===== src/rtl/pl_exception_return.sv =====
// Exception-entry/return sequencer: latches EPC/Cause, drives a timed flush plus handler redirect, and returns to EPC on ERET.
// Optional double-fault halt is compiled in with `define PL_EXC_DOUBLE_FAULT_EN.
module pl_exception_return #(
    parameter int unsigned FLUSH_CYCLES = 3
) (
    input  logic        clk,
    input  logic        reset,
    input  logic        enable,
    input  logic        exc_req,
    input  logic [31:0] exc_vector,
    input  logic [31:0] exc_pc,
    input  logic        exc_undef,
    input  logic        exc_ovf,
    input  logic        eret,
    input  logic [1:0]  mfc0_sel,
    output logic [31:0] mfc0_data,
    output logic        flush,
    output logic        pc_redirect,
    output logic [31:0] pc_target,
    output logic        exl,
    output logic        halted
);

    localparam logic [3:0] FLUSH_INIT = FLUSH_CYCLES[3:0];

    typedef enum logic [2:0] {
        S_RUN       = 3'd0,
        S_EXC_FLUSH = 3'd1,
        S_EXC_REDIR = 3'd2,
        S_HANDLER   = 3'd3,
        S_RET_REDIR = 3'd4
`ifdef PL_EXC_DOUBLE_FAULT_EN
        ,
        S_HALT      = 3'd5
`endif
    } state_t;

    state_t      r_state;
    state_t      w_state_next;
    logic [3:0]  r_cnt;
    logic [3:0]  w_cnt_next;
    logic        r_exl;
    logic        w_exl_next;
    logic        w_accept_exc;
    logic [31:0] r_epc;
    logic [31:0] r_cause;
    logic [31:0] r_vec_q;

    always_ff @(posedge clk or posedge reset) begin
        if (reset) begin
            r_state <= S_RUN;
            r_cnt   <= '0;
            r_exl   <= 1'b0;
        end else begin
            r_state <= w_state_next;
            r_cnt   <= w_cnt_next;
            r_exl   <= w_exl_next;
        end
    end

    // Exception context is only rewritten when an exception is accepted from RUN.
    always_ff @(posedge clk or posedge reset) begin
        if (reset) begin
            r_epc   <= '0;
            r_cause <= '0;
            r_vec_q <= '0;
        end else if (w_accept_exc) begin
            r_epc   <= exc_pc;
            r_cause <= {30'b0, exc_ovf, exc_undef};
            r_vec_q <= exc_vector;
        end
    end

    always_comb begin
        w_state_next = r_state;
        w_cnt_next   = r_cnt;
        w_exl_next   = r_exl;
        w_accept_exc = 1'b0;
        unique case (r_state)
            S_RUN: begin
                if (enable && exc_req) begin
                    w_accept_exc = 1'b1;
                    w_exl_next   = 1'b1;
                    w_cnt_next   = FLUSH_INIT;
                    w_state_next = S_EXC_FLUSH;
                end
            end
            S_EXC_FLUSH: begin
                w_cnt_next = r_cnt - 4'd1;
                if (r_cnt <= 4'd1) begin
                    w_state_next = S_EXC_REDIR;
                end
            end
            S_EXC_REDIR: begin
                w_state_next = S_HANDLER;
            end
            S_HANDLER: begin
`ifdef PL_EXC_DOUBLE_FAULT_EN
                if (enable && exc_req) begin
                    w_state_next = S_HALT;
                end else if (enable && eret) begin
                    w_state_next = S_RET_REDIR;
                end
`else
                if (enable && eret) begin
                    w_state_next = S_RET_REDIR;
                end
`endif
            end
            S_RET_REDIR: begin
                w_exl_next   = 1'b0;
                w_state_next = S_RUN;
            end
`ifdef PL_EXC_DOUBLE_FAULT_EN
            S_HALT: begin
                w_state_next = S_HALT;
            end
`endif
            default: begin
                w_state_next = S_RUN;
            end
        endcase
    end

    // Moore decode of the state register; pc_target reads 0 outside redirect cycles.
    always_comb begin
        flush       = 1'b0;
        pc_redirect = 1'b0;
        pc_target   = '0;
        halted      = 1'b0;
        unique case (r_state)
            S_EXC_FLUSH: begin
                flush = 1'b1;
            end
            S_EXC_REDIR: begin
                flush       = 1'b1;
                pc_redirect = 1'b1;
                pc_target   = r_vec_q;
            end
            S_RET_REDIR: begin
                flush       = 1'b1;
                pc_redirect = 1'b1;
                pc_target   = r_epc;
            end
`ifdef PL_EXC_DOUBLE_FAULT_EN
            S_HALT: begin
                flush  = 1'b1;
                halted = 1'b1;
            end
`endif
            default: begin
                flush = 1'b0;
            end
        endcase
    end

    assign exl = r_exl;

    always_comb begin
        mfc0_data = '0;
        unique case (mfc0_sel)
            2'd0:    mfc0_data = {31'b0, r_exl};
            2'd1:    mfc0_data = r_cause;
            2'd2:    mfc0_data = r_epc;
            default: mfc0_data = '0;
        endcase
    end

endmodule

===== config.mk =====
export PLATFORM = ihp-sg13g2
export DESIGN_NAME = pl_exception_return
export DESIGN_NICKNAME = d
export VERILOG_FILES = /design/src/rtl/pl_exception_return.sv
export SDC_FILE = /design/constraint.sdc
export NUM_CORES = 1
export LEC_CHECK = 0
export BUFFER_PORTS_ARGS = -buffer_cell sg13g2_buf_2
export CORE_MARGIN = 25
export CORE_UTILIZATION = 55
export CTS_CLUSTER_SIZE = 8
export DETAILED_ROUTE_END_ITERATION = 8
export PLACE_DENSITY = 0.88
export SLEW_MARGIN = 20
export SYNTH_ARGS = -nofsm -noshare
export SYNTH_HDL_FRONTEND = slang
export SYNTH_SLANG_ARGS = --single-unit

===== constraint.sdc =====
create_clock -name clk -period 3.4 [get_ports clk]
set_clock_uncertainty 0.15 [all_clocks]
set_input_delay 0.51 -clock clk [delete_from_list [all_inputs] [get_ports clk]]
set_output_delay 0.51 -clock clk [all_outputs]
set_load 0.005 [all_outputs]

; Yosys cells after proc, flatten, opt, wreduce, memory -nomap -nowiden
; Cells that the tools add are included.
; W data, S select, Z words.
[word_totals]
register_bits = 74
input_bits = 73
word_cells = 42
[op_classes]
add_sub_neg = 1
order_cmp = 1
n_eq_ne = 9
n_mux = 14
n_reduce_logical = 11
[ops]
columns = op, n
row1 = $pmux W32 S3, 1
row2 = $pmux W32 S2, 1
row3 = $pmux W3 S4, 1
row4 = $mux W3, 3
row5 = $pmux W4 S2, 1
row6 = $eq A3 B2 Y1 const B, 2
row7 = $ne A2 B2 Y1 const B, 3
row8 = $mux W1, 5
row9 = $le A4 B1 Y1 const B, 1
row10 = $mux W4, 1
row11 = $reduce_and A2 Y1, 2
row12 = $reduce_bool A2 Y1, 2
row13 = $sub A4 B1 Y4 const B, 1
row14 = $eq A3 B1 Y1 const B, 1
row15 = $eq A3 B3 Y1 const B, 1
row16 = $logic_not A3 Y1, 1
row17 = $reduce_and A3 Y1, 1
row18 = $reduce_or A3 Y1, 1
row19 = $eq A2 B1 Y1 const B, 1
row20 = $eq A2 B2 Y1 const B, 1
row21 = $logic_and A1 B1 Y1, 2
row22 = $logic_not A2 Y1, 1
row23 = $pmux W1 S2, 1
row24 = $reduce_or A2 Y1, 1

; Logic depth before layout (Yosys ltp)
; Gate-level depths: netlist of run 1.
[depth]
depth_word = 3
mapped_depth = 7
mapped_depth_nobuf = 4

; Worst setup path before layout of run 1
; OpenSTA, ideal clock, no wires.
[synth_timing]
kind = input port to output port
start = in mfc0_sel[1]
end = out mfc0_data[10]
t_arrival_ns = 0.928
setup_slack_ns = 1.812
stages = 3
path_buffers = 1
path_cell_list = nor2b_1 buf_1 and2_1
[synth_via]
elab_chain_cells = 2
[synth_lines]
columns = item, line_no
row1 = from (decl), 15  ; input logic [1:0] mfc0_sel,
row2 = $eq A2 B2 Y1 (tied with other cells), 161  ; unique case (mfc0_sel)
row3 = $pmux W32 S3 (*), 161
row4 = to (decl), 16  ; output logic [31:0] mfc0_data,
; Mark *: on every way between the ends. The rest lies on a longest branch, timed or not.

; Worst setup path after layout of run 1
[layout_timing]
start = reg r_state[1]
end = out pc_target[26]
[layout_via]
elab_chain_cells = 2
[layout_lines]
columns = item, line_no
row1 = from (decl), 38  ; state_t r_state;
row2 = from (signal assigned), 55  ; r_state <= w_state_next;
row3 = $eq A3 B3 Y1 or $eq A3 B2 Y1 (tied branches), 131  ; unique case (r_state)
row4 = $pmux W32 S2 (*), 131
row5 = to (decl), 19  ; output logic [31:0] pc_target,
; Marked as above.

==> results of run 1 <==
-- through the flow --
stage	util, %	area (um^2)
2_1_floorplan	-	6460
3_3_place_gp	66.9	7610
3_5_place_dp	66.9	7610
4_1_cts	70.6	8040
5_1_grt	70.6	8040
6_report	70.6	8040
-- layout make-up --
| type | count | area share [%] |
|---|---|---|
| clock buffers | 17 | 4.88 |
| clock inverters | 6 | 0.406 |
| inverters | 36 | 2.46 |
| multi-input cells | 172 | 28.2 |
| flip-flops and latches | 74 | 45.1 |
| tie cells | 1 | 0.0903 |
| repair buffers | 174 | 18.9 |
-- power breakdown --
part,switching (uW),internal (uW),total [uW]
Clock,228,359,587
Sequential,188,1750,1940
Combinational,261,400,662
Total,677,2510,3190
-- flip-flops by register name, indices dropped and copies added, names as in the netlist --
| register | cells |
|---|---|
| r_epc | 32 |
| r_cnt | 4 |
| r_state | 3 |
| r_cause | 2 |
| exl | 1 |
| r_vec_q | 32 |
-- cells by family (layout without fill, tap and decap cells) --
logic type	count (synthesis)	count (layout)	share of synthesized area, %
multiplexers	67	67	18.8
flip-flops	74	74	56.1
AND/OR/NAND/NOR	61	61	8.85
AO/OA/AOI/OAI	42	42	6.92
XOR/XNOR	2	2	0.450
other	1	1	0.112
buffers and inverters	56	233	8.71
-- critical path, delay by kind of cell, from the launching register on --
| kind | cells | cell delay (ps) |
|---|---|---|
| and+or+nand+nor | 1 | 230 |
| AOI/OAI and AO/OA | 1 | 120 |
| buffers and inverters | 5 | 670 |
| DFF | 1 | 240 |
-- routing by layer --
layer | vias to the layer above | global-route usage [%] | part of all wire, %
Metal4 | 0 | 0 | 1.6
Metal3 | 46 | 12.1 | 44
Metal5 | - | 0 | 0
Metal2 | 1268 | 21.0 | 54
Metal1 | 1442 | - | -
-- Yosys cell counts --
library cell and count:
a21o_1 1, buf_8 12, nor3_2 1, a221oi_1 1, nor2_1 8, or2_1 1
nand3_1 1, buf_2 1, nor4_2 1, nand3b_1 2, tielo 1, a21oi_1 4
nor2b_2 1, and3_1 1, and4_2 1, a22oi_1 32, xor2_1 1, nor2b_1 4
buf_1 4, nor3_1 2, nand2_1 5, buf_4 3, and2_1 33, inv_1 35
mux2_1 67, dfrbpq_1 74, o21ai_1 4, inv_2 1, xnor2_1 1
-- worst min-delay path by stage --
stage	startpoint	to	slack, ps
6_report	r_vec_q[15]	r_vec_q[15]	170
5_1_grt	r_vec_q[15]	r_vec_q[15]	170
3_5_place_dp	r_vec_q[30]	r_vec_q[30]	160
4_1_cts	r_vec_q[15]	r_vec_q[15]	170
2_1_floorplan	exl	exl	140
3_3_place_gp	r_vec_q[28]	r_vec_q[28]	160
==> impl_metrics.env, run 1 <==
export IMPL_drv_cap=0
export IMPL_dieHeight_um=158
export IMPL_synth_yosys_seq_area_share_pct=56.1
export IMPL_grt_start_max_net_pins=17
export IMPL_totalWireLength_um=14700
export IMPL_vias_in_the_first_global_route=2938
export IMPL_cts_htree_levels=4
export IMPL_setup_worst_path_end_class="primary output"
export IMPL_ir_worst_vdd_mv=7.04
export IMPL_timing_worst_setup_path_type="flip-flop to primary output"
export IMPL_yosysWarnings=1
export IMPL_hold_depth=1
export IMPL_pre_cts_slack_ps=1270
export IMPL_post_route_cells_drive_above_1_share_pct=33.8
export IMPL_detail_route_wl_per_cell_um=30.6
export IMPL_reg2reg_from="r_state[0]"
export IMPL_slew_headroom_pct=86.9
export IMPL_hold_ws_ps=168
export IMPL_mostFrequentLayoutCell="buf_2"
export IMPL_synth_top_cells_by_area="dfrbpq_1 (56%), mux2_1 (19%), a22oi_1 (5.4%), and2_1 (4.6%), buf_8 (4.4%)"
export IMPL_cp_endpoint="pc_target[26]"
export IMPL_finalWorstSetupSlack_ps=1150
export IMPL_final_max_slew_violation_count=0
export IMPL_setup_worst_path_start_class="flip-flop"
export IMPL_post_place_cells=457
export IMPL_hold_viol=0
export IMPL_maxClockFrequency_mhz=444
export IMPL_wl_metal3_um=6520
export IMPL_grt_setup_unrepaired="false"
export IMPL_crit_start="r_state[1]"
export IMPL_cts_setup_buffers=0
export IMPL_total_gr_overflow=0
export IMPL_initialDrtViolationCount=132
export IMPL_synthDistinctLibCells=29
export IMPL_post_cts_resize_count=0
export IMPL_tap_cells=0
export IMPL_worst_slew_pin_slew_ps=329
export IMPL_routed_via_density=5.74
export IMPL_max_stage_delay_on_crit_path_ps=240
export IMPL_cts_root_buf="buf_4"
export IMPL_place_port_buffers=139
export IMPL_antenna_violations_before_repair=0
export IMPL_finish_cell_count_without_fillers=480
export IMPL_cts_hold_buf=0
export IMPL_wire_length_of_the_first_global_routing_pass_um=21600
export IMPL_ant_nets=0
export IMPL_synth_seq_cells=74
export IMPL_power_per_cell_area_mw_per_mm2=396
export IMPL_chipWidth_um=158
export IMPL_synth_nets=376
export IMPL_floorplan_die_area_mm2=0.0251
export IMPL_clock_tree_from_tritoncts="done"
export IMPL_firstDrtPassIters=4
export IMPL_finalSetupViolCount=0
export IMPL_timing_critical_path_cells="inv_2, nor3_2, buf_1, buf_1, a22oi_1, inv_1, buf_2"
export IMPL_critPathArrivalTime_ps=1590
export IMPL_reg2reg_setup_slack_ps=1670
export IMPL_drcViolationCount=0
export IMPL_run_status="finished, violations left"
export IMPL_num_fill_cells=498
export IMPL_reg2reg_depth=5
export IMPL_std_cell_rows=28
export IMPL_area_of_the_core_mm2=0.0114
export IMPL_post_synth_cell_area_avg_um2=21.3
export IMPL_leakage_component_of_the_power_uw=0.271
export IMPL_final_stage_net_count=549
export IMPL_rr_endpoint="r_epc[29]"
export IMPL_insertion_delay_ps=330
export IMPL_drv_fanout=1
export IMPL_dr_total_vias=2756
export IMPL_post_route_min_period_ps=2250
export IMPL_register_area_mm2=0.00363
export IMPL_netlist_area_mm2=0.00646
export IMPL_start_util_pct=56.8
export IMPL_clock_sink_count=74
export IMPL_critPathMaxFanout=8
export IMPL_clk_pin_slew_ps=30
export IMPL_cpMaxStageDelayCell="dfrbpq_1"
export IMPL_p_total_uw=3190
export IMPL_most_common_layout_cells="buf_2 (140), dfrbpq_1 (74), mux2_1 (67)"
export IMPL_cts_max_path_buffers=2
export IMPL_cell_count_after_synthesis=303
export IMPL_failing_checks="fanout limit"
export IMPL_wirelength_metal2_um=7950
export IMPL_yosysTopAreaCellShare_pct=56.1
export IMPL_critical_path_most_common_cell="buf_1"
export IMPL_grt_use_total_pct=8.02
export IMPL_total_clock_buffers_created_by_cts=17
export IMPL_insertedDiodeCount=0
export IMPL_data_required_time_of_the_critical_path_ps=2740
export IMPL_hold_path_class="flip-flop to flip-flop"
export IMPL_detailedPlacementHpwl_um=12000
export IMPL_fin_tns_setup_ps=0
export IMPL_multi_input_gate_area_mm2=0.00226
export IMPL_place_gp_congestion=0.564
export IMPL_final_min_period_over_clock_period_pct=66.3
export IMPL_syn2layout_area_growth_pct=24.4
export IMPL_synth_largest_area_cell="dfrbpq_1"
export IMPL_io_count=141
export IMPL_metal4RoutedLength_um=235
Note: power is estimated with default switching activity, not from simulation.
==> inputs of run 2 (changes only) <==
- ABC_AREA: not set -> 1
- CORE_UTILIZATION: 55 -> 46
- PLACE_DENSITY: 0.88 -> 0.78
- clock period: 3.4 -> 2 ns (I/O delays scaled with it)
==> impl_metrics.env, run 2 <==
export IMPL_run_status="finished, violations left"
export IMPL_failing_checks="fanout limit"
export IMPL_synth_yosys_seq_area_share_pct=55.9
export IMPL_ant_nets=0
export IMPL_cts_htree_levels=4
export IMPL_wl_metal3_um=7100
export IMPL_place_gp_congestion=0.555
export IMPL_leakage_component_of_the_power_uw=0.370
export IMPL_register_area_mm2=0.00363
export IMPL_ir_worst_vdd_mv=13.9
export IMPL_std_cell_rows=31
export IMPL_comb_power_share_pct=27.1
export IMPL_vias_in_the_first_global_route=3434
export IMPL_insertion_delay_ps=320
export IMPL_grt_setup_unrepaired="false"
export IMPL_most_common_layout_cells="buf_2 (141), dfrbpq_1 (74), dlygate4sd3_1 (53)"
export IMPL_timing_worst_setup_path_type="flip-flop to primary output"
export IMPL_clock_power_share_pct=17.5
export IMPL_clk_pin_slew_ps=30
export IMPL_wire_length_of_the_first_global_routing_pass_um=24000
export IMPL_synthFlopType="dfrbpq_1"
export IMPL_largestRegisters="r_epc (32), r_vec_q (32), r_cnt (4)"
export IMPL_hold_path_class="input port to flip-flop"
export IMPL_synth_seq_cells=74
export IMPL_final_stage_net_count=689
export IMPL_pwr_share_seq_pct=55.4
export IMPL_wirelength_metal2_um=9040
export IMPL_post_route_min_period_ps=1860
export IMPL_hold_ws_ps=8.75
export IMPL_hold_viol=0
export IMPL_finalSetupViolCount=0
export IMPL_yosysWarnings=1
export IMPL_power_switching_share_pct=24.0
export IMPL_slew_headroom_pct=90.3
export IMPL_power_switching_uw=1370
export IMPL_drcViolationCount=0
export IMPL_synth_top_cells_by_area="dfrbpq_1 (56%), mux2_1 (9.0%), o21ai_1 (5.6%), a21oi_1 (5.3%), nor2_1 (5.3%)"
export IMPL_yosysTopAreaCellShare_pct=55.9
export IMPL_critPathArrivalTime_ps=1410
export IMPL_yosys_top_cells_count="dfrbpq_1 (74), nor2_1 (47), inv_1 (42)"
export IMPL_uppermost_metal_layer_occupied_by_signal_nets="Metal4"
export IMPL_dr_total_vias=3423
export IMPL_firstDrtPassIters=4
export IMPL_total_clock_buffers_created_by_cts=17
export IMPL_synthDistinctLibCells=20
export IMPL_tap_cells=0
export IMPL_post_synth_cell_area_avg_um2=17.0
export IMPL_num_fill_cells=672
export IMPL_chipWidth_um=169
export IMPL_antenna_violations_before_repair=0
export IMPL_detailedPlacementHpwl_um=12800
export IMPL_netlist_area_mm2=0.00649
export IMPL_cts_max_path_buffers=2
export IMPL_fin_tns_setup_ps=0
export IMPL_multi_input_gate_area_mm2=0.00234
export IMPL_synth_largest_area_cell="dfrbpq_1"
export IMPL_dieHeight_um=169
export IMPL_synth_nets=454
export IMPL_metal4RoutedLength_um=948
export IMPL_insertedDiodeCount=0
export IMPL_total_gr_overflow=0
export IMPL_grt_use_total_pct=7.58
export IMPL_setup_worst_path_end_class="primary output"
export IMPL_worst_slew_pin_slew_ps=242
export IMPL_maxClockFrequency_mhz=537
export IMPL_setup_worst_path_start_class="flip-flop"
export IMPL_final_min_period_over_clock_period_pct=93.1
export IMPL_power_internal_uw=4350
export IMPL_cts_root_buf="buf_4"
export IMPL_routed_via_density=5.52
export IMPL_place_port_buffers=139
export IMPL_grt_start_max_net_pins=17
export IMPL_clock_tree_from_tritoncts="done"
export IMPL_data_required_time_of_the_critical_path_ps=1550
export IMPL_io_count=141
export IMPL_cell_count_after_synthesis=381
export IMPL_drv_cap=0
export IMPL_drv_fanout=1
export IMPL_detail_route_wl_per_cell_um=27.6
export IMPL_mostFrequentLayoutCell="buf_2"
export IMPL_start_util_pct=46.9
export IMPL_initialDrtViolationCount=214
export IMPL_p_total_uw=5720
export IMPL_syn2layout_area_growth_pct=40.6
export IMPL_synth_most_common_cell="dfrbpq_1"
export IMPL_totalWireLength_um=17100
export IMPL_critPathMaxFanout=8
export IMPL_final_max_slew_violation_count=0
export IMPL_floorplan_die_area_mm2=0.0285
export IMPL_clock_sink_count=74
export IMPL_post_route_cells_drive_above_1_share_pct=26.6
export IMPL_power_per_cell_area_mw_per_mm2=628
export IMPL_area_of_the_core_mm2=0.0138
## run 2: cell count changes after synthesis, moves of 3 or more
cell     delta
a21oi_1    +34
a22oi_1    -32
and2_1     -33
buf_2       +8
buf_4       +3
buf_8      -10
inv_1       +7
mux2_1     -35
nand2_1    +34
nand3_1     +9
nor2_1     +39
nor2b_1    +23
o21ai_1    +36
## run 2: worst paths after layout
check                           slack (ps)  startpoint             to  cells after the start
worst max-delay path                   140  r_state[1]  pc_target[13]                      8
worst min-delay path                     9  exc_pc[29]      r_epc[29]                      3
worst max register to register         610  r_state[1]       r_epc[2]                      6
worst min register to register         140    r_cnt[3]       r_cnt[3]                      1
max in group asynchronous             1040       reset    r_vec_q[31]                      4
min in group asynchronous              100       reset       r_epc[0]                      2
## run 2: area by class of cell
class / instances / share of cell area [%]
clock buffer: 17 / 4.30
clock inverter: 6 / 0.358
tie: 1 / 0.0796
multi-input combinational: 241 / 25.6
timing repair buffer: 239 / 27.4
sequential: 74 / 39.8
inverter: 42 / 2.53
## run 2: kinds of logic (layout without fill, tap and decap cells)
group,count (synthesis),in the layout,synth area share (%)
mux,32,32,8.95
buf+inv,65,304,8.11
other cells,1,1,0.112
simple gates,130,130,15.8
compound gates,79,79,11.1
flops,74,74,55.9
## run 2: routing by layer
metal | vias to the layer above | GRT usage, %
Metal1 | 1758 | -
Metal2 | 1546 | 18.9
Metal3 | 119 | 12.0
Metal4 | 0 | 0.205
Metal5 | - | 0
## run 2: metrics by stage
step | std cells | utilization, % | instance area (um^2) | worst slack, ps
after CTS | 588 | 62.0 | 8580 | 55.3
after floorplan | 381 | - | 6490 | 54.3
after detailed placement | 544 | 56.5 | 7810 | 347
after global placement | 544 | 56.5 | 7810 | 462
after global routing | 620 | 65.9 | 9120 | 39.4
final | 620 | 65.9 | 9120 | 138
## run 2: worst max-delay path: stages, from the launching register on
cell and delay, ps:
dfrbpq_1 240, nor2_2 120, nand2_2 130, inv_2 110
buf_4 150, buf_8 90, nand2_1 60, o21ai_1 60
buf_2 120
## run 2: timing repair
| item | in CTS | in global routing |
|---|---|---|
| pin swaps | 0 | 1 |
| setup endpoints to repair | 2 | 20 |
| resized for setup | 1 | 3 |
| endpoints found under the hold margin | 21 | 32 |
| setup buffers | 0 | 0 |
| hold buffers | 21 | 32 |
## run 2: power by group through the flow
stage          Sequential [uW]  Clock [uW]  Combinational (uW)
6_report                  3170        1000                1550
5_1_grt                   3230        1070                1730
3_3_place_gp              3170           0                1430
3_5_place_dp              3190           0                1480
4_1_cts                   3170        1010                1510
2_1_floorplan             3110           0                 948
==> inputs of run 3 (changes only) <==
- ABC_AREA: 1 -> 0
- CTS_BUF_LIST: not set -> sg13g2_buf_16
- MAX_ROUTING_LAYER: not set -> Metal4
==> impl_metrics.env, run 3 (synthesis gave the netlist of run 1 again) <==
export IMPL_total_clock_buffers_created_by_cts=17
export IMPL_layout_core_utilization_pct=63.5
export IMPL_finalSetupViolCount=0
export IMPL_hold_path_class="input port to flip-flop"
export IMPL_tap_cells=0
export IMPL_mostFrequentLayoutCell="buf_2"
export IMPL_maxClockFrequency_mhz=551
export IMPL_grt_setup_unrepaired="false"
export IMPL_cts_htree_levels=4
export IMPL_run_status="finished, violations left"
export IMPL_antenna_violations_before_repair=0
export IMPL_cts_setup_buffers=0
export IMPL_num_fill_cells=650
export IMPL_chipWidth_um=169
export IMPL_finalWorstSetupSlack_ps=184
export IMPL_wire_length_of_the_first_global_routing_pass_um=22700
export IMPL_ir_worst_vdd_mv=7.42
export IMPL_setup_worst_path_end_class="primary output"
export IMPL_rr_endpoint="r_epc[3]"
export IMPL_cpMaxStageDelayCell="dfrbpq_1"
export IMPL_totalWireLength_um=14900
export IMPL_max_stage_delay_on_crit_path_ps=240
export IMPL_dieHeight_um=169
export IMPL_timing_worst_setup_path_type="flip-flop to primary output"
export IMPL_routed_via_density=5.74
export IMPL_setup_worst_path_start_class="flip-flop"
export IMPL_insertedDiodeCount=0
export IMPL_area_of_the_core_mm2=0.0133
export IMPL_power_per_cell_area_mw_per_mm2=726
export IMPL_post_cts_resize_count=0
export IMPL_worst_slew_pin_slew_ps=499
export IMPL_post_route_cells_drive_above_1_share_pct=34.1
export IMPL_initialDrtViolationCount=124
export IMPL_slew_headroom_pct=80.1
export IMPL_floorplan_die_area_mm2=0.0284
export IMPL_place_gp_congestion=0.702
export IMPL_leakage_component_of_the_power_uw=0.375
export IMPL_drcViolationCount=0
export IMPL_final_max_slew_violation_count=0
export IMPL_final_stage_net_count=556
export IMPL_worstPathBufferInverterCount=5
export IMPL_cts_root_buf="buf_16"
export IMPL_start_util_pct=48.4
export IMPL_drv_fanout=1
export IMPL_register_area_mm2=0.00363
export IMPL_final_min_period_over_clock_period_pct=90.8
export IMPL_total_gr_overflow=0
export IMPL_cts_max_path_buffers=2
export IMPL_clock_sink_count=74
export IMPL_timing_critical_path_max_delay_family="buffers and inverters"
export IMPL_data_required_time_of_the_critical_path_ps=1550
export IMPL_reg2reg_from="r_state[0]"
export IMPL_most_common_layout_cells="buf_2 (144), dfrbpq_1 (74), mux2_1 (67)"
export IMPL_critPathArrivalTime_ps=1370
export IMPL_reg2reg_setup_slack_ps=560
export IMPL_crit_start="r_state[1]"
export IMPL_grt_use_total_pct=10.1
export IMPL_hold_ws_ps=130
export IMPL_drv_cap=0
export IMPL_multi_input_gate_area_mm2=0.00226
export IMPL_place_port_buffers=139
export IMPL_detailedPlacementHpwl_um=12100
export IMPL_hold_viol=0
export IMPL_ant_nets=0
export IMPL_pre_cts_slack_ps=296
export IMPL_grt_start_max_net_pins=17
export IMPL_critical_path_most_common_cell="buf_1"
export IMPL_std_cell_rows=30
export IMPL_fin_tns_setup_ps=0
export IMPL_post_route_min_period_ps=1820
export IMPL_reg2reg_depth=4
export IMPL_finish_cell_count_without_fillers=487
export IMPL_post_place_cells=464
export IMPL_vias_in_the_first_global_route=3111
export IMPL_cp_endpoint="pc_target[2]"
export IMPL_firstDrtPassIters=4
export IMPL_clock_tree_from_tritoncts="done"
export IMPL_detail_route_wl_per_cell_um=30.7
export IMPL_largestRegisters="r_epc (32), r_vec_q (32), r_cnt (4)"
export IMPL_syn2layout_area_growth_pct=31.2
export IMPL_critPathMaxFanout=8
export IMPL_cts_hold_buf=0
export IMPL_clk_pin_slew_ps=20
export IMPL_io_count=141
export IMPL_failing_checks="fanout limit"
export IMPL_crit_cells=7
export IMPL_timing_critical_path_cells="inv_2, nor3_2, buf_1, buf_1, a22oi_1, inv_1, buf_2"
export IMPL_insertion_delay_ps=200
export IMPL_dr_total_vias=2794
run 3: cell type report:
type,instances,share of cell area [%]
Clock buffer,17,9.10
Clock inverter,6,0.385
Inverter,36,2.33
Tie cell,1,0.0857
Sequential cell,74,42.8
Multi-Input combinational cell,172,26.7
Timing Repair Buffer,181,18.6
run 3: worst min path at each step:
| stage | start | endpoint | slack (ps) | depth (start not counted) |
|---|---|---|---|---|
| final | exc_pc[12] | r_epc[12] | 130 | 2 |
| after global routing | exc_pc[10] | r_epc[10] | 110 | 2 |
| after CTS | exc_pc[12] | r_epc[12] | 110 | 2 |
| after detailed placement | exl | exl | 160 | 2 |
| after global placement | r_cnt[2] | r_cnt[2] | 160 | 2 |
| after floorplan | exl | exl | 140 | 2 |
run 3: through the flow:
step	cell area, um^2	total power [uW]
after floorplan	6460	4020
after global placement	7670	4380
after detailed placement	7670	4440
after CTS	8470	6180
after global routing	8470	6420
final	8470	6150
run 3: metal layers:
metal | wire [um] | part of all wire (%) | vias to the layer above | track usage, %
Metal5 | 0 | 0 | - | -
Metal2 | 8040 | 54 | 1302 | 18.0
Metal1 | - | - | 1457 | -
Metal4 | 108 | 0.72 | 0 | 0
Metal3 | 6790 | 45 | 35 | 11.7
run 3: power breakdown:
group | switching, uW | internal, uW | total [uW]
Combinational | 448 | 689 | 1140
Clock | 486 | 1230 | 1720
Sequential | 312 | 2980 | 3290
